Note: the PDK is modified. The flow below ran on IHP SG13G2 with a modified .lib file, in which the cells' delays, pin capacitances and power were randomly rescaled. The results are therefore not those of the original IHP SG13G2. The other PDK files (.lef, .gds, wire RC) are unchanged.

## src/rtl/uart_pkg.sv

```systemverilog
// Shared UART definitions: FSM state encoding, parity modes and line levels.
// The matching receiver imports the same package.
package uart_pkg;

  typedef enum logic [2:0] {
    ST_IDLE,
    ST_ARM,
    ST_START,
    ST_DATA,
    ST_PARITY,
    ST_STOP
  } uart_state_t;

  localparam int PARITY_NONE = 0;
  localparam int PARITY_EVEN = 1;
  localparam int PARITY_ODD  = 2;

  localparam logic LINE_IDLE  = 1'b1;
  localparam logic LINE_START = 1'b0;

  // acc is the XOR of the data bits; odd parity sends its inverse.
  function automatic logic parity_bit(input logic acc, input int mode);
    return (mode == PARITY_ODD) ? ~acc : acc;
  endfunction

endpackage

```

## src/rtl/uart_tx_shift.sv

```systemverilog
// Load/shift register for the data bits of one frame, with bit index and
// a done flag raised while the last data bit is on the line.
module uart_tx_shift #(
  parameter int WIDTH = 8
) (
  input  logic             clk,
  input  logic             rst_n,
  input  logic             load,
  input  logic             shift,
  input  logic [WIDTH-1:0] din,
  output logic             cur_bit,
  output logic             next_bit,
  output logic             done
);

  logic [WIDTH-1:0] sh;
  logic [2:0]       idx;

  assign cur_bit  = sh[0];
  assign next_bit = sh[1];
  assign done     = (idx == 3'(WIDTH - 1));

  // The index wraps to zero on the final shift so it is ready for the next frame.
  always_ff @(posedge clk) begin
    if (!rst_n) begin
      sh  <= '0;
      idx <= '0;
    end else if (load) begin
      sh  <= din;
      idx <= '0;
    end else if (shift) begin
      sh  <= sh >> 1;
      idx <= done ? 3'd0 : idx + 3'd1;
    end
  end

endmodule

```

## src/rtl/uart_tx_frame.sv

```systemverilog
// UART frame transmitter: accepts a byte over VALID/READY and sends start,
// LSB-first data, optional parity and stop bits, one bit per BAUD_TICK.
module uart_tx_frame
  import uart_pkg::*;
#(
  parameter int DATA_BITS = 8,
  parameter int PARITY    = PARITY_NONE,
  parameter int STOP_BITS = 1
) (
  input  logic                 CLKIN,
  input  logic                 RESETN,
  input  logic                 BAUD_TICK,
  input  logic [DATA_BITS-1:0] DATA,
  input  logic                 VALID,
  output logic                 READY,
  output logic                 TX,
  output logic                 BUSY
);

  if (DATA_BITS < 5 || DATA_BITS > 8 || PARITY < PARITY_NONE || PARITY > PARITY_ODD ||
      STOP_BITS < 1 || STOP_BITS > 2) begin : g_bad_param
    $error("uart_tx_frame: illegal DATA_BITS/PARITY/STOP_BITS");
  end

  uart_state_t state, state_next;
  logic        tx_q, tx_d;
  logic        stop_cnt, stop_cnt_d;
  logic        par_acc;
  logic        accept, shift_en, last_stop, parity_out;
  logic        cur_bit, next_bit, bits_done;

  // Handshake: a byte transfers on any CLKIN edge where VALID and READY are
  // both high. READY is high only in IDLE, so DATA/VALID are ignored mid-frame.
  assign accept     = VALID && READY;
  assign READY      = (state == ST_IDLE);
  assign BUSY       = (state != ST_IDLE);
  assign TX         = tx_q;
  assign shift_en   = (state == ST_DATA) && BAUD_TICK;
  assign last_stop  = (stop_cnt == 1'(STOP_BITS - 1));
  assign parity_out = parity_bit(par_acc, PARITY);

  uart_tx_shift #(
    .WIDTH(DATA_BITS)
  ) u_shift (
    .clk     (CLKIN),
    .rst_n   (RESETN),
    .load    (accept),
    .shift   (shift_en),
    .din     (DATA),
    .cur_bit (cur_bit),
    .next_bit(next_bit),
    .done    (bits_done)
  );

  always_ff @(posedge CLKIN) begin
    if (!RESETN) begin
      state    <= ST_IDLE;
      tx_q     <= LINE_IDLE;
      stop_cnt <= 1'b0;
      par_acc  <= 1'b0;
    end else begin
      state    <= state_next;
      tx_q     <= tx_d;
      stop_cnt <= stop_cnt_d;
      if (accept) par_acc <= ^DATA;
    end
  end

  // Ticks that arrive in IDLE (including one coincident with accept) do nothing.
  always_comb begin
    state_next = state;
    case (state)
      ST_IDLE:   if (accept) state_next = ST_ARM;
      ST_ARM:    if (BAUD_TICK) state_next = ST_START;
      ST_START:  if (BAUD_TICK) state_next = ST_DATA;
      ST_DATA:   if (BAUD_TICK && bits_done)
                   state_next = (PARITY != PARITY_NONE) ? ST_PARITY : ST_STOP;
      ST_PARITY: if (BAUD_TICK) state_next = ST_STOP;
      ST_STOP:   if (BAUD_TICK && last_stop) state_next = ST_IDLE;
      default:   state_next = ST_IDLE;
    endcase
  end

  // tx_d is the level for the bit period that the current tick opens.
  always_comb begin
    tx_d       = tx_q;
    stop_cnt_d = stop_cnt;
    case (state)
      ST_IDLE: tx_d = LINE_IDLE;
      ST_ARM:  if (BAUD_TICK) tx_d = LINE_START;
      ST_START: if (BAUD_TICK) tx_d = cur_bit;
      ST_DATA: begin
        if (BAUD_TICK) begin
          if (!bits_done)                 tx_d = next_bit;
          else if (PARITY != PARITY_NONE) tx_d = parity_out;
          else                            tx_d = LINE_IDLE;
        end
      end
      ST_PARITY: if (BAUD_TICK) tx_d = LINE_IDLE;
      ST_STOP: begin
        if (BAUD_TICK) begin
          tx_d       = LINE_IDLE;
          stop_cnt_d = last_stop ? 1'b0 : stop_cnt + 1'b1;
        end
      end
      default: tx_d = LINE_IDLE;
    endcase
  end

endmodule

```

## config.mk

```make
export PLATFORM = ihp-sg13g2
export DESIGN_NAME = uart_tx_frame
export DESIGN_NICKNAME = d
export VERILOG_FILES = /design/src/rtl/uart_pkg.sv /design/src/rtl/uart_tx_shift.sv /design/src/rtl/uart_tx_frame.sv
export SDC_FILE = /design/constraint.sdc
export NUM_CORES = 1
export LEC_CHECK = 0
export BUFFER_PORTS_ARGS = -buffer_cell sg13g2_buf_2
export CORE_AREA = 18 18 81 84
export DETAILED_ROUTE_END_ITERATION = 12
export DIE_AREA = 0 0 99 102
export GPL_TIMING_DRIVEN = 0
export LIB_FILES = /design/modified/sg13g2_stdcell_typ_1p20V_25C.lib
export PLACE_DENSITY = 0.59
export SLEW_MARGIN = 20
export SYNTH_ARGS = -nofsm -noshare
export SYNTH_HDL_FRONTEND = slang
export SYNTH_HIERARCHICAL = 1
export SYNTH_SLANG_ARGS = --single-unit
```

## constraint.sdc

```tcl
create_clock -name CLKIN -period 0.8 [get_ports CLKIN]
set_input_delay 0.16 -clock CLKIN [delete_from_list [all_inputs] [get_ports CLKIN]]
set_output_delay 0.16 -clock CLKIN [all_outputs]
set_load 0.02 [all_outputs]
```

## ihp-sg13g2_excerpts/config.mk

```make
# Excerpt of ihp-sg13g2/config.mk
# The design's config.mk overrides what is set with ?=.
export DONT_USE_CELLS += \
sg13g2_lgcp_1 \
sg13g2_sighold \
sg13g2_slgcp_1 \
sg13g2_dfrbp_2
export IO_PLACER_V ?= Metal2
export IO_PLACER_H ?= Metal3
export CORE_MARGIN ?= 17.5
export PLACE_DENSITY ?= 0.65
export MIN_ROUTING_LAYER    ?= Metal2
export MAX_ROUTING_LAYER    ?= Metal5
```

## ihp-sg13g2_excerpts/tech.lef

```lef
# Excerpt of ihp-sg13g2/lef/sg13g2_tech.lef
LAYER Metal2
  TYPE ROUTING ;
  DIRECTION VERTICAL ;
  PITCH 0.48 ;
  WIDTH 0.20 ;
END Metal2
LAYER Metal3
  TYPE ROUTING ;
  DIRECTION HORIZONTAL ;
  PITCH 0.42 ;
  WIDTH 0.20 ;
END Metal3
LAYER Metal4
  TYPE ROUTING ;
  DIRECTION VERTICAL ;
  PITCH 0.48 ;
  WIDTH 0.20 ;
END Metal4
LAYER Metal5
  TYPE ROUTING ;
  DIRECTION HORIZONTAL ;
  PITCH 0.42 ;
  WIDTH 0.20 ;
END Metal5
# Excerpt of ihp-sg13g2/lef/sg13g2_stdcell.lef
SITE CoreSite
  CLASS CORE ;
  SIZE 0.48 BY 3.78 ;
END CoreSite
```

## ihp-sg13g2_excerpts/setRC.tcl

```tcl
# Excerpt of ihp-sg13g2/setRC.tcl
# Resistance in kohm and capacitance in pF, per um of wire. Final timing uses extracted values instead.
set_layer_rc -layer Metal2 -resistance 2.53519E-03 -capacitance 1.69121E-04
set_layer_rc -layer Metal3 -resistance 1.54329E-03 -capacitance 1.82832E-04
set_layer_rc -layer Metal4 -resistance 6.31424E-04 -capacitance 1.66454E-04
set_layer_rc -layer Metal5 -resistance 6.84051E-04 -capacitance 8.57431E-05
set_wire_rc -signal -resistance 2.07259E-03 -capacitance 1.73072E-04
set_wire_rc -clock -resistance 2.48603E-03 -capacitance 1.44812E-04
```

## ihp-sg13g2_excerpts/modified/cells.lib

```liberty
/* modified .lib (not the original values) */
/* An excerpt, not the whole library; the values are the modified ones that the flow read. Cells:
   for some kinds of gate, the type with the most total area after synthesis of run 1. Some cells of
   the worst setup path after synthesis of run 1 are included. Some of that path's arcs have their
   delay table, with only the index points near the path's slews and loads. Where several tables fit
   an arc's edges, the slowest sets its delay; tables that set no delay on this path are left out.
   The other tables are samples, cut to their first index points. Everything else is left out. */
/* /design/modified/sg13g2_stdcell_typ_1p20V_25C.lib (modified) */
library (sg13g2_stdcell_typ_1p20V_25C) {
  delay_model : table_lookup;
  capacitive_load_unit (1,pf);
  leakage_power_unit : "1pW";
  time_unit : "1ns";
  voltage_unit : "1V";
  nom_voltage : 1.2;
  power_lut_template (POWER_7x7ds1) {
    variable_1 : input_transition_time;
    variable_2 : total_output_net_capacitance;
  }
  lu_table_template (TIMING_DELAY_7x7ds1) {
    variable_1 : input_net_transition;
    variable_2 : total_output_net_capacitance;
  }
  power_lut_template (passive_POWER_7x1ds1) {
    variable_1 : input_transition_time;
  }
  cell (sg13g2_a21oi_1) {
    area : 9.072;
    cell_leakage_power : 90.4368;
    pin (Y) {
      direction : "output";
      function : "!((A1*A2)+B1)";
      timing () {
        related_pin : "A1";
        timing_sense : negative_unate;
        timing_type : combinational;
        cell_rise (TIMING_DELAY_7x7ds1) {
          index_1 ("0.0186, 0.0966, 0.174");
          index_2 ("0.001, 0.0234");
          values ( \
            "0.0431574, 0.164407", \
            "0.066836, 0.194269", \
            "0.0797977, 0.219376" \
          );
        }
      }
      internal_power () {
        related_pin : "B1";
        rise_power (POWER_7x7ds1) {
          index_1 ("0.0186, 0.0966");
          index_2 ("0.001, 0.0234");
          values ( \
            "0.00310874, 0.003729", \
            "0.00302634, 0.00338401" \
          );
        }
      }
    }
    pin (A1) {
      direction : "input";
      capacitance : 0.00352629;
      rise_capacitance : 0.00349353;
      fall_capacitance : 0.00355905;
    }
    pin (A2) {
      direction : "input";
      capacitance : 0.0035679;
      rise_capacitance : 0.00362211;
      fall_capacitance : 0.0035137;
    }
    pin (B1) {
      direction : "input";
      capacitance : 0.0033676;
      rise_capacitance : 0.0034501;
      fall_capacitance : 0.00328511;
    }
  }
  cell (sg13g2_and2_1) {
    area : 9.072;
    cell_leakage_power : 72.9333;
    pin (X) {
      direction : "output";
      function : "(A*B)";
      timing () {
        related_pin : "A";
        timing_sense : positive_unate;
        timing_type : combinational;
        cell_rise (TIMING_DELAY_7x7ds1) {
          index_1 ("0.0186, 0.0966");
          index_2 ("0.001, 0.0234");
          values ( \
            "0.0417674, 0.0851017", \
            "0.0620469, 0.105994" \
          );
        }
      }
    }
    pin (A) {
      direction : "input";
      capacitance : 0.00236458;
      rise_capacitance : 0.00236626;
      fall_capacitance : 0.00236289;
    }
    pin (B) {
      direction : "input";
      capacitance : 0.00235859;
      rise_capacitance : 0.00240823;
      fall_capacitance : 0.00230895;
    }
  }
  cell (sg13g2_buf_16) {
    area : 45.36;
    cell_leakage_power : 609.572;
    pin (X) {
      direction : "output";
      function : "A";
      timing () {
        related_pin : "A";
        timing_sense : positive_unate;
        timing_type : combinational;
        cell_rise (TIMING_DELAY_7x7ds1) {
          index_1 ("0.0186, 0.0966, 0.174, 0.3294");
          index_2 ("0.001, 0.3744, 0.624");
          values ( \
            "0.0319027, 0.0740669, 0.0991817", \
            "0.0533577, 0.0962023, 0.121264", \
            "0.0672748, 0.111269, 0.136219", \
            "0.0875132, 0.133933, 0.158683" \
          );
        }
      }
    }
    pin (A) {
      direction : "input";
      capacitance : 0.0150039;
      rise_capacitance : 0.0152555;
      fall_capacitance : 0.0147523;
    }
  }
  cell (sg13g2_dfrbpq_1) {
    area : 48.9888;
    cell_leakage_power : 433.939;
    pin (Q) {
      direction : "output";
      function : "IQ";
      timing () {
        related_pin : "CLK";
        timing_sense : non_unate;
        timing_type : rising_edge;
        cell_rise (TIMING_DELAY_7x7ds1) {
          index_1 ("0.0186, 0.0966, 0.174");
          index_2 ("0.001, 0.0234");
          values ( \
            "0.0953503, 0.135149", \
            "0.118269, 0.158418", \
            "0.133927, 0.174003" \
          );
        }
      }
    }
    pin (CLK) {
      direction : "input";
      capacitance : 0.0026035;
      rise_capacitance : 0.00279119;
      fall_capacitance : 0.00238453;
      internal_power () {
        rise_power (passive_POWER_7x1ds1) {
          index_1 ("0.0186, 0.0966");
          values ( \
            "0.00806416, 0.00778216" \
          );
        }
      }
    }
    pin (D) {
      direction : "input";
      capacitance : 0.00133444;
      rise_capacitance : 0.00132496;
      fall_capacitance : 0.00134394;
    }
    pin (RESET_B) {
      direction : "input";
      capacitance : 0.00478146;
      rise_capacitance : 0.00479079;
      fall_capacitance : 0.00477368;
    }
    ff (IQ,IQN) {
      clear : "RESET_B'";
      clocked_on : "CLK";
      next_state : "D";
    }
  }
  cell (sg13g2_inv_1) {
    area : 5.4432;
    cell_leakage_power : 38.432;
    pin (Y) {
      direction : "output";
      function : "!(A)";
      timing () {
        related_pin : "A";
        timing_sense : negative_unate;
        timing_type : combinational;
        cell_rise (TIMING_DELAY_7x7ds1) {
          index_1 ("0.0186, 0.0966");
          index_2 ("0.001, 0.0234");
          values ( \
            "0.0129558, 0.053485", \
            "0.025095, 0.0802488" \
          );
        }
      }
    }
    pin (A) {
      direction : "input";
      capacitance : 0.00275275;
      rise_capacitance : 0.00280243;
      fall_capacitance : 0.00270308;
    }
  }
  cell (sg13g2_nand2_1) {
    area : 7.2576;
    pin (Y) {
      direction : "output";
      function : "!(A*B)";
      timing () {
        related_pin : "B";
        timing_sense : negative_unate;
        timing_type : combinational;
        cell_fall (TIMING_DELAY_7x7ds1) {
          index_1 ("0.0186, 0.0966, 0.174");
          index_2 ("0.001, 0.0234");
          values ( \
            "0.0340091, 0.12433", \
            "0.0579036, 0.160108", \
            "0.0717521, 0.190468" \
          );
        }
      }
    }
    pin (A) {
      direction : "input";
      capacitance : 0.00268391;
      rise_capacitance : 0.00272271;
      fall_capacitance : 0.00264512;
    }
    pin (B) {
      direction : "input";
      capacitance : 0.00276965;
      rise_capacitance : 0.00287931;
      fall_capacitance : 0.00265999;
    }
  }
  cell (sg13g2_nand2b_1) {
    area : 9.072;
    cell_leakage_power : 56.5919;
    pin (Y) {
      direction : "output";
      function : "!(!A_N*B)";
    }
    pin (A_N) {
      direction : "input";
      capacitance : 0.00208523;
      rise_capacitance : 0.00211305;
      fall_capacitance : 0.0020574;
    }
    pin (B) {
      direction : "input";
      capacitance : 0.00281359;
      rise_capacitance : 0.00292365;
      fall_capacitance : 0.00270355;
    }
  }
  cell (sg13g2_nand3_1) {
    area : 9.072;
    pin (Y) {
      direction : "output";
      function : "!(A*B*C)";
      timing () {
        related_pin : "B";
        timing_sense : negative_unate;
        timing_type : combinational;
        cell_fall (TIMING_DELAY_7x7ds1) {
          index_1 ("0.0186, 0.0966, 0.174");
          index_2 ("0.001, 0.0234");
          values ( \
            "0.0517154, 0.182984", \
            "0.0769219, 0.216373", \
            "0.0935438, 0.246973" \
          );
        }
      }
    }
    pin (A) {
      direction : "input";
      capacitance : 0.00267819;
      rise_capacitance : 0.00271164;
      fall_capacitance : 0.00264473;
    }
    pin (B) {
      direction : "input";
      capacitance : 0.00279883;
      rise_capacitance : 0.00289687;
      fall_capacitance : 0.00270079;
    }
    pin (C) {
      direction : "input";
      capacitance : 0.00277063;
      rise_capacitance : 0.00288323;
      fall_capacitance : 0.00265802;
    }
  }
  cell (sg13g2_nor2_1) {
    area : 7.2576;
    cell_leakage_power : 53.071;
    pin (Y) {
      direction : "output";
      function : "!(A+B)";
      timing () {
        related_pin : "B";
        timing_sense : negative_unate;
        timing_type : combinational;
        cell_rise (TIMING_DELAY_7x7ds1) {
          index_1 ("0.0186, 0.0966");
          index_2 ("0.001, 0.0234");
          values ( \
            "0.0233928, 0.110803", \
            "0.0384901, 0.134104" \
          );
        }
      }
    }
    pin (A) {
      direction : "input";
      capacitance : 0.00279743;
      rise_capacitance : 0.00277121;
      fall_capacitance : 0.00282365;
    }
    pin (B) {
      direction : "input";
      capacitance : 0.00268554;
      rise_capacitance : 0.00275335;
      fall_capacitance : 0.00261771;
    }
  }
  cell (sg13g2_nor3_1) {
    area : 9.072;
    pin (Y) {
      direction : "output";
      function : "!(A+B+C)";
      timing () {
        related_pin : "C";
        timing_sense : negative_unate;
        timing_type : combinational;
        cell_rise (TIMING_DELAY_7x7ds1) {
          index_1 ("0.0186, 0.0966, 0.174");
          index_2 ("0.001, 0.0234, 0.039");
          values ( \
            "0.0362802, 0.168896, 0.259061", \
            "0.0527525, 0.188311, 0.27883", \
            "0.0636225, 0.208327, 0.298639" \
          );
        }
      }
    }
    pin (A) {
      direction : "input";
      capacitance : 0.0027701;
      rise_capacitance : 0.00273252;
      fall_capacitance : 0.00280767;
    }
    pin (B) {
      direction : "input";
      capacitance : 0.00278048;
      rise_capacitance : 0.00277164;
      fall_capacitance : 0.00278933;
    }
    pin (C) {
      direction : "input";
      capacitance : 0.00266686;
      rise_capacitance : 0.00273809;
      fall_capacitance : 0.00259563;
    }
  }
  cell (sg13g2_o21ai_1) {
    area : 9.072;
    cell_leakage_power : 65.8528;
    pin (Y) {
      direction : "output";
      function : "!((A1+A2)*B1)";
      timing () {
        related_pin : "A1";
        timing_sense : negative_unate;
        timing_type : combinational;
        cell_rise (TIMING_DELAY_7x7ds1) {
          index_1 ("0.0186, 0.0966");
          index_2 ("0.001, 0.0234");
          values ( \
            "0.0494627, 0.165484", \
            "0.0705577, 0.189464" \
          );
        }
      }
      internal_power () {
        related_pin : "B1";
        rise_power (POWER_7x7ds1) {
          index_1 ("0.0186, 0.0966, 0.174");
          index_2 ("0.001, 0.0234");
          values ( \
            "0.0019678, 0.00256453", \
            "0.00178959, 0.00229028", \
            "0.00196188, 0.0021222" \
          );
        }
      }
    }
    pin (A1) {
      direction : "input";
      capacitance : 0.0032704;
      rise_capacitance : 0.00336025;
      fall_capacitance : 0.00318055;
    }
    pin (A2) {
      direction : "input";
      capacitance : 0.00324038;
      rise_capacitance : 0.00342171;
      fall_capacitance : 0.00305905;
    }
    pin (B1) {
      direction : "input";
      capacitance : 0.00311334;
      rise_capacitance : 0.00320063;
      fall_capacitance : 0.00302605;
    }
  }
  cell (sg13g2_or2_1) {
    area : 9.072;
    cell_leakage_power : 87.3202;
    pin (X) {
      direction : "output";
      function : "(A+B)";
      timing () {
        related_pin : "A";
        timing_sense : positive_unate;
        timing_type : combinational;
        cell_rise (TIMING_DELAY_7x7ds1) {
          index_1 ("0.0186, 0.0966, 0.174");
          index_2 ("0.001, 0.0234, 0.039");
          values ( \
            "0.0535484, 0.116224, 0.157485", \
            "0.0888539, 0.152027, 0.193338", \
            "0.111622, 0.175621, 0.216894" \
          );
        }
      }
    }
    pin (A) {
      direction : "input";
      capacitance : 0.00293781;
      rise_capacitance : 0.00292657;
      fall_capacitance : 0.00294905;
    }
    pin (B) {
      direction : "input";
      capacitance : 0.00273357;
      rise_capacitance : 0.00279526;
      fall_capacitance : 0.00267187;
    }
  }
  cell (sg13g2_tiehi) {
    area : 7.2576;
    cell_leakage_power : 42.9689;
    pin (L_HI) {
      direction : "output";
      function : "1";
    }
  }
  cell (sg13g2_xor2_1) {
    area : 14.5152;
    cell_leakage_power : 153.398;
    pin (X) {
      direction : "output";
      function : "(A^B)";
      timing () {
        related_pin : "B";
        timing_sense : positive_unate;
        timing_type : combinational;
        when : "!A";
        cell_fall (TIMING_DELAY_7x7ds1) {
          index_1 ("0.0186, 0.0966");
          index_2 ("0.001, 0.0234");
          values ( \
            "0.0769163, 0.134782", \
            "0.106569, 0.165807" \
          );
        }
      }
    }
    pin (A) {
      direction : "input";
      capacitance : 0.00586018;
      rise_capacitance : 0.00592992;
      fall_capacitance : 0.00579042;
    }
    pin (B) {
      direction : "input";
      capacitance : 0.00523832;
      rise_capacitance : 0.00532111;
      fall_capacitance : 0.00515554;
    }
  }
}
```

# results with the modified .lib
======== Word-level counts from Yosys, hierarchy flattened ========
Cells that the tools add are included.
word-level totals
  output and inout port bits .............. 3
  word-level logic and storage cells ...... 52
  bits in registers ....................... 16
  input bits .............................. 12
operators by class
  eq/ne operators ......................... 14
  multiplexer cells ....................... 17
  reductions and logical operators ........ 12
  bitwise logic cells ..................... 2
  $add $sub $neg .......................... 2
operators by type and width
  operator               number
  $mux W3                7
  $pmux W3 S6            1
  $mux W8                2
  $ne A2 B2 Y1 const B   5
  $eq A3 B3 Y1 const B   3
  $eq A3 B2 Y1 const B   2
  $mux W1                6
  $ne A2 B1 Y1 const B   3
  $reduce_and A6 Y1      1
  $logic_and A1 B1 Y1    4
  $pmux W1 S4            1
  $reduce_and A4 Y1      1
  $reduce_or A2 Y1       2
  $add A3 B1 Y3 const B  1
  $eq A3 B1 Y1 const B   1
  $logic_not A3 Y1       1
  $reduce_bool A3 Y1     1
  $not A1 Y1             2
  $reduce_and A2 Y1      1
  $reduce_bool A2 Y1     1
  $add A1 B1 Y1 const B  1

======== Depth between registers and ports, before layout ========
Gate-level depths: netlist of run 1.
  word-level depth ........................ 4
  mapped depth ............................ 7
  gate-level depth less buffers ........... 5

======== Hierarchy ========
The synthesis of run 1 kept the hierarchy.
modules (own cells, without submodules)
  module         cells an instance  sequential area each (um^2)  area each (um^2)  times used
  uart_tx_shift  59                 538.9                        1028.8            1
  uart_tx_frame  36                 196.0                        489.9             1

======== Least setup slack after synthesis of run 1 ========
No wires, ideal clock.
  path type ............................... input to register
  from .................................... in BAUD_TICK
  to ...................................... reg u_shift.idx[2]
  arrival ................................. 617 ps
  data required time ...................... 729 ps
  setup time .............................. 71 ps
  setup slack ............................. 112 ps
  stages .................................. 6
  path buffers ............................ 1
  cells stage by stage .................... nand2_1 > nor3_1 > buf_16 > nand3_1 > xor2_1 > nor2_1
between the ends
  longest elaborated chain between the ends .. 1
RTL lines
  item                  line                 RTL
  start, declared       uart_tx_frame.sv:12  input logic BAUD_TICK,
  $logic_and A1 B1 Y1   uart_tx_frame.sv:38  assign shift_en = (state == ST_DATA) && BAUD_TICK;
  via shift_en          uart_tx_frame.sv:29  logic accept, shift_en, last_stop, parity_out;
  end signal, assigned  uart_tx_shift.sv:33  idx <= done ? 3'd0 : idx + 3'd1;
  end, declared         uart_tx_shift.sv:17  logic [2:0] idx;
The timed path passes the listed nets, and every way through them passes these cells.
A chain may end at the register's enable or synchronous reset.

======== Worst setup path in the final report of run 1 ========
  from .................................... reg state[1]
  to ...................................... reg u_shift.sh[1]
between the ends
  longest elaborated chain between the ends .. 3
  elaborated cells between the ends (all ways) .. 6
  classes of those cells .................. eq/ne: 1; mux: 1; reduce/logical: 4
RTL lines
  item                          line                 RTL
  start, declared               uart_tx_frame.sv:25  uart_state_t state, state_next;
  start signal, assigned        uart_tx_frame.sv:62  state <= state_next;
  $eq A3 B2 Y1                  uart_tx_frame.sv:38
  $logic_and A1 B1 Y1           uart_tx_frame.sv:38
  via shift_en                  uart_tx_frame.sv:29
  $reduce_bool A2 Y1 (no line)  --
  end signal, assigned          uart_tx_shift.sv:29  sh <= din;
  end signal, assigned          uart_tx_shift.sv:32  sh <= sh >> 1;
  end, declared                 uart_tx_shift.sv:16  logic [WIDTH-1:0] sh;
The timed path passes the listed nets, and every way through them passes these cells.

======== The excerpt's cells in the synthesized netlist of run 1 ========
cells by type
  cell                           number  area (um^2)
  dfrbpq_1                       15      734.8
  o21ai_1                        18      163.3
  a21oi_1                        9       81.6
  nand2b_1                       9       81.6
  buf_16                         1       45.4
  and2_1                         4       36.3
  nand2_1                        5       36.3
  nor2_1                         4       29.0
  xor2_1                         2       29.0
  inv_1                          5       27.2
  nand3_1                        3       27.2
  nor3_1                         2       18.1
  tiehi                          2       14.5
  or2_1                          1       9.1
  types not in the excerpt (14)  15      185.0
  total                          95      1518.6

======== Cell delays on the worst setup path before layout of run 1 ========
No wires, ideal clock.
start of the path
  path type ............................... input to register
  input arrival ........................... 0.1600 ns
arcs
  cell     pins  edges       input transition (ns)  output load (pF)  cell delay (ns)  arrival at the output (ns)
  nand2_1  B->Y  rise->fall  0.0000                 0.0079            0.0553           0.2153
  nor3_1   C->Y  fall->rise  0.0608                 0.0153            0.1306           0.3459
  buf_16   A->X  rise->rise  0.1504                 0.0302            0.0664           0.4124
  nand3_1  B->Y  rise->fall  0.0158                 0.0052            0.0751           0.4875
  xor2_1   B->X  fall->fall  0.0680                 0.0026            0.0999           0.5874
  nor2_1   B->Y  fall->rise  0.0433                 0.0013            0.0295           0.6169
end of the path
  arrival ................................. 0.6169 ns
  data required time ...................... 0.7288 ns
  setup slack ............................. 0.1119 ns

# results with the modified .lib
==> results of run 1 <==
==> worst paths after layout <==
kind / endpoint / slack (ns) / cells past startpoint
hold / removal: state[0]$_SDFFE_PN0P_ / 0.18 / 2
hold reg to reg: u_shift/idx[0]$_SDFFE_PP0P_ / 0.23 / 2
setup / recovery: u_shift/sh[1]$_SDFFE_PN0P_ / 0.05 / 9
setup reg to reg: u_shift/sh[1]$_SDFFE_PN0P_ / 0.05 / 9
==> critical path: stages (launching register included) <==
cell	delay (ns)
dfrbpq_2	0.14
inv_1	0.06
nor3_2	0.10
buf_16	0.05
buf_2	0.06
buf_8	0.04
buf_2	0.06
nand2b_1	0.06
o21ai_1	0.03
a21oi_1	0.07
==> power breakdown <==
| group | total (mW) | internal [mW] | switching (mW) |
|---|---|---|---|
| logic | 0.196 | 0.0988 | 0.0973 |
| registers | 0.811 | 0.787 | 0.0236 |
| clock network | 0.309 | 0.148 | 0.161 |
| total | 1.32 | 1.03 | 0.282 |
==> cell families (layout without fill, tap and decap cells) <==
kind of cell,count (synthesis),in the layout,share of synthesized area [%]
xor+xnor,3,3,2.87
flops,15,15,48.4
buf+inv,11,38,8.48
other cells,2,15,0.956
compound gates,28,28,16.8
simple gates,36,36,22.5
==> synth_stat cells (all sizes together) <==
library cell,count
and2,4
nand2,5
xnor2,1
xor2,2
tiehi,2
nand3,3
o21ai,18
nor4,1
buf,5
nor3,3
a21oi,9
nand4,1
and4,2
dfrbpq,15
nand2b,9
nand3b,1
nor2b,1
inv,6
or2,1
and3,1
nor2,4
a22oi,1
==> routing by layer <==
metal | wire (um) | track usage, % | vias to the layer above
Metal3 | 1170 | 6.13 | 11
Metal4 | 60 | 0 | 0
Metal5 | 0 | 0 | -
Metal2 | 1390 | 10.2 | 316
Metal1 | - | - | 399
==> per-stage QoR <==
stage / std cells / power (mW)
after floorplan: 108 / 0.934
after global placement: 122 / 0.993
after detailed placement: 127 / 1.00
after CTS: 133 / 1.32
after global routing: 135 / 1.39
final: 135 / 1.32
==> sequential cells by signal (all words and copies together) (netlist names) <==
register     cells
u_shift/idx      3
u_shift/sh       8
TX               1
state            3
==> layout make-up <==
type	instances	area share, %
sequential	15	39.7
multi-input combinational	67	35.0
timing repair buffer	21	9.84
tie	15	5.85
buffer	5	5.07
clock buffer	5	2.44
inverter	6	1.85
clock inverter	1	0.292
==> what timing repair did <==
| item | 4_1_cts | 5_1_grt |
|---|---|---|
| resized for setup | 4 | 3 |
| setup buffers | 0 | 2 |
| hold buffers | 0 | 0 |
| endpoints found under the setup margin | 8 | 5 |
| pin swaps | 0 | 2 |
==> layout by cell type, fill, tap and decap left out, types with 2 or more instances in the layout <==
master | synthesis | layout
a21oi_1 | 9 | 9
and2_1 | 4 | 4
buf_1 | 1 | 5
buf_2 | 2 | 24
dfrbpq_1 | 15 | 13
dfrbpq_2 | 0 | 2
inv_1 | 5 | 6
nand2_1 | 5 | 4
nand2b_1 | 9 | 9
nand3_1 | 3 | 3
nor2_1 | 4 | 4
nor3_2 | 1 | 2
o21ai_1 | 18 | 18
tiehi | 2 | 15
xor2_1 | 2 | 2
==> results_dict.tcl, run 1 <==
set metrics [dict create \
    hold_viol_final 0 \
    status "complete, no violations" \
    cts_root_buffer "buf_2" \
    synth_area_per_cell_um2 16.0 \
    cts.sinks 15 \
    initial_core_util_pct 37.9 \
    critical_path_required_ns 0.82 \
    grt_overflow 0 \
    layout.nets 148 \
    dpl_cell_area_um2 1780 \
    cts_buffers 5 \
    holdWs_ns 0.181 \
    synth_cell_type_count 28 \
    multi_input_area_um2 651 \
    route.vias.total 726 \
    hp-class "in2reg" \
    worstMarginPinSlew_ns 0.134 \
    synth_top_area_share_pct 48.4 \
    syn2layout_area_growth_pct 22.6 \
    critPathArrivalTime_ns 0.77 \
    yosys_warnings 4 \
    clk_latency_ns 0.10 \
    clk_pin_slew_ns 0.03 \
    rsz0062_at_grt "false" \
    diodes 0 \
    grt_pass1_vias 707 \
    drcViolationCount 0 \
    synth_top_area_cell "dfrbpq_1" \
    p_leak_nw 100 \
    io_pins 15 \
    routedWlPerCell_um 19.4 \
    drtAntennaViolNets 0 \
    fillers 263 \
    peakVddDrop_uv 3870 \
    grt_antenna_before_repair 0 \
    r2r-start "state[1]$_SDFFE_PN0P_" \
    ys_ff_latch 15 \
    tns_ns 0 \
    timing.final.crit_share_pct 93.5 \
    drive_gt1_share_pct 24.4 \
    setup.worst_path.end_class "register" \
    setup_slack_ns 0.0520 \
    layout_min_cycle_time_ns 0.748 \
    cts_buffer_depth 2 \
    gp_congestion 0.473 \
    tap_cells 0 \
    synthCells 95 \
    drt-initial-drc-count 61 \
    fin_util_pct 46.4 \
    dp_hpwl_um 1980 \
    ff_latch_area_um2 738 \
    maxSlewViolCount 0 \
    fanout_violations 0 \
    synth_area_um2 1520 \
    setup_viol 0 \
    worstHoldStart "RESETN" \
    cap_viol_max_count 0 \
    htreeDepth 2 \
    drtPass1Iterations 5 \
    io_buffer_count 14 \
    dp_slack_ns -0.190 \
    dieWidth_um 99 \
    placementRows 17 \
    vias_per_cell 5.38 \
    fin_area_um2 1860 \
    die_h_um 102 \
    grt_max_degree 9 \
    power.density_nw_per_um2 707 \
    fmax_mhz 1340 \
    grt_use_total_pct 3.98 \
    critical_path_peak_fanout 8 \
    totalWireLength_um 2620 \
    grt_pass1_wl_um 4230 \
    synth_seq_area_share_pct 48.4 \
    startpoint "state[1]$_SDFFE_PN0P_" \
    max-slew-margin-rel_pct 94.6 \
    crit_path_start_kind "register" \
    cts_tree "built" \
    core_um2 4010 \
    design.die.area_um2 10100 \
    path_class "reg2reg" \
    synth_area_leaders "dfrbpq_1 48%, o21ai_1 11%, a21oi_1 5.4%, nand2b_1 5.4%, buf_16 3.0%" \
    fin_skew_ns 0.00388 \
]
Note: power is estimated with default switching activity, not from simulation.
==> run 2: changes to the inputs <==
Settings changed: CELL_PAD_IN_SITES_DETAIL_PLACEMENT set to 1, CELL_PAD_IN_SITES_GLOBAL_PLACEMENT set to 2, CORE_AREA 18 18 81 84 to not set, CORE_ASPECT_RATIO set to 0.9, CORE_UTILIZATION set to 32, DIE_AREA 0 0 99 102 to not set, PLACE_DENSITY 0.59 to 0.72.
# results with the modified .lib
==> results_dict.tcl, run 2 (synthesis gave the netlist of run 1 again) <==
set metrics [dict create \
    status "complete, no violations" \
    holdWs_ns 0.171 \
    worstMarginPinSlew_ns 0.116 \
    cts_root_buffer "buf_4" \
    cts_tree "built" \
    setup_viol 0 \
    timing.final.crit_share_pct 91.2 \
    cap_viol_max_count 0 \
    sw_frac_of_total_pct 21.1 \
    hold_viol_final 0 \
    drtAntennaViolNets 0 \
    grt_pass1_wl_um 4630 \
    fanout_violations 0 \
    clock_power_share_pct 31.3 \
    critPathTopFamily "buffers and inverters" \
    dpl_cell_area_um2 1780 \
    dp_slack_ns -0.195 \
    route.vias.total 690 \
    routedWlPerCell_um 20.6 \
    p_leak_nw 107 \
    diodes 0 \
    layout_common_cells "18 x o21ai_1, 17 x buf_2, 15 x tiehi" \
    drcViolationCount 0 \
    io_pins 15 \
    setup.worst_path.end_class "register" \
    largest_reg_flops 8 \
    rsz0062_at_grt "false" \
    grt_use_metal2_pct 10.5 \
    finalNonFillerCells 134 \
    dp_hpwl_um 2090 \
    cts_hold_buf 0 \
    fillers 322 \
    layout_min_cycle_time_ns 0.729 \
    layout.nets 147 \
    fin_skew_ns 0.000565 \
    totalWireLength_um 2770 \
    final_common_cell "o21ai_1" \
    core_um2 4350 \
    tns_ns 0 \
    p_int_mw 1.16 \
    cts_buffer_depth 2 \
    grt.busiest_layer "Metal2" \
    cts_buffers 5 \
    htreeDepth 2 \
    fmax_mhz 1370 \
    hp-class "in2reg" \
    grt.metal4_usage_pct 0 \
    largest-register "u_shift/sh" \
    drt-initial-drc-count 16 \
    vias_per_cell 5.15 \
    grt_max_degree 9 \
    dieWidth_um 108 \
    grt_overflow 0 \
    grt_antenna_before_repair 0 \
    drive_gt1_share_pct 24.6 \
    grt_pass1_vias 795 \
    maxSlewViolCount 0 \
    critPathArrivalTime_ns 0.75 \
    die_h_um 100 \
    placementRows 16 \
    clk_pin_slew_ns 0.02 \
    cts.sinks 15 \
    setup_slack_ns 0.0706 \
    critical_path_peak_fanout 8 \
    gp_congestion 0.452 \
    clk_latency_ns 0.10 \
    syn2layout_area_growth_pct 24.7 \
    drtPass1Iterations 4 \
    grt_use_metal3_pct 6.81 \
    fin_area_um2 1890 \
    critical_path_required_ns 0.83 \
    cp_cell_sequence "inv_1 > nor3_2 > buf_16 > buf_4 > buf_8 > buf_4 > nand2b_1 > o21ai_1 > a21oi_1" \
    p_comb_share_pct 13.3 \
    p_switching_uw 309 \
    power.density_nw_per_um2 773 \
    io_buffer_count 14 \
    fin_util_pct 43.5 \
    crit_buf_inv 5 \
    initial_core_util_pct 34.9 \
    slowest_delay_ns 0.15 \
    grt_use_total_pct 4.22 \
    peakVddDrop_uv 3660 \
    dp_cells 127 \
    critPathMostFrequentCell "buf_4" \
    seq_power_share_pct 55.3 \
    max-slew-margin-rel_pct 95.4 \
    path_class "reg2reg" \
    largestRegisters "u_shift/sh (8), state (3), u_shift/idx (3)" \
    tap_cells 0 \
    crit_path_start_kind "register" \
    crit_slowest_cell "dfrbpq_1" \
    power_mw 1.46 \
    design.die.area_um2 10800 \
]
## run 2: worst reg2reg max path: cells and delay by family (launching register included)
kind	cells	stage delay (ns)
AO/OA/AOI/OAI	2	0.10
flip-flops	1	0.15
buffers and inverters	5	0.27
AND/OR/NAND/NOR	2	0.14
## run 2: worst paths after layout
path | cells after the start | to | slack [ns] | from
hold / removal | 3 | state[2]$_SDFFE_PN0P_ | 0.17 | RESETN
hold reg to reg | 2 | u_shift/idx[2]$_SDFFE_PP0P_ | 0.23 | u_shift/idx[2]$_SDFFE_PP0P_
setup / recovery | 9 | u_shift/sh[2]$_SDFFE_PN0P_ | 0.07 | state[1]$_SDFFE_PN0P_
setup reg to reg | 9 | u_shift/sh[2]$_SDFFE_PN0P_ | 0.07 | state[1]$_SDFFE_PN0P_
## run 2: metal layers
metal / share of wire [%] / wire length (um) / up-vias
Metal5: 0 / 0 / -
Metal4: 0 / 0 / 0
Metal3: 45 / 1250 / 0
Metal2: 55 / 1520 / 293
Metal1: - / - / 397
## run 2: power by group through the flow
| stage | sequential (mW) | combinational (mW) | clock (mW) |
|---|---|---|---|
| finish | 0.811 | 0.195 | 0.459 |
| global route | 0.816 | 0.218 | 0.516 |
| global placement | 0.814 | 0.183 | 0 |
| detailed placement | 0.814 | 0.190 | 0 |
| CTS | 0.810 | 0.193 | 0.474 |
| floorplan | 0.809 | 0.125 | 0 |
## run 2: repair_timing
action / CTS / global route
resized for setup: 4 / 5
pin swaps: 0 / 1
setup endpoints to repair: 8 / 7
setup buffers: 0 / 1
## run 2: area by class of cell
type / count / area [um^2] / area share [%]
inverters: 6 / 34.5 / 1.82
flip-flops and latches: 15 / 737 / 38.9
clock inverters: 1 / 5.44 / 0.287
clock buffers: 5 / 72.6 / 3.83
multi-input cells: 67 / 655 / 34.6
repair buffers: 20 / 187 / 9.87
plain buffers: 5 / 94.3 / 4.98
tie cells: 15 / 109 / 5.75
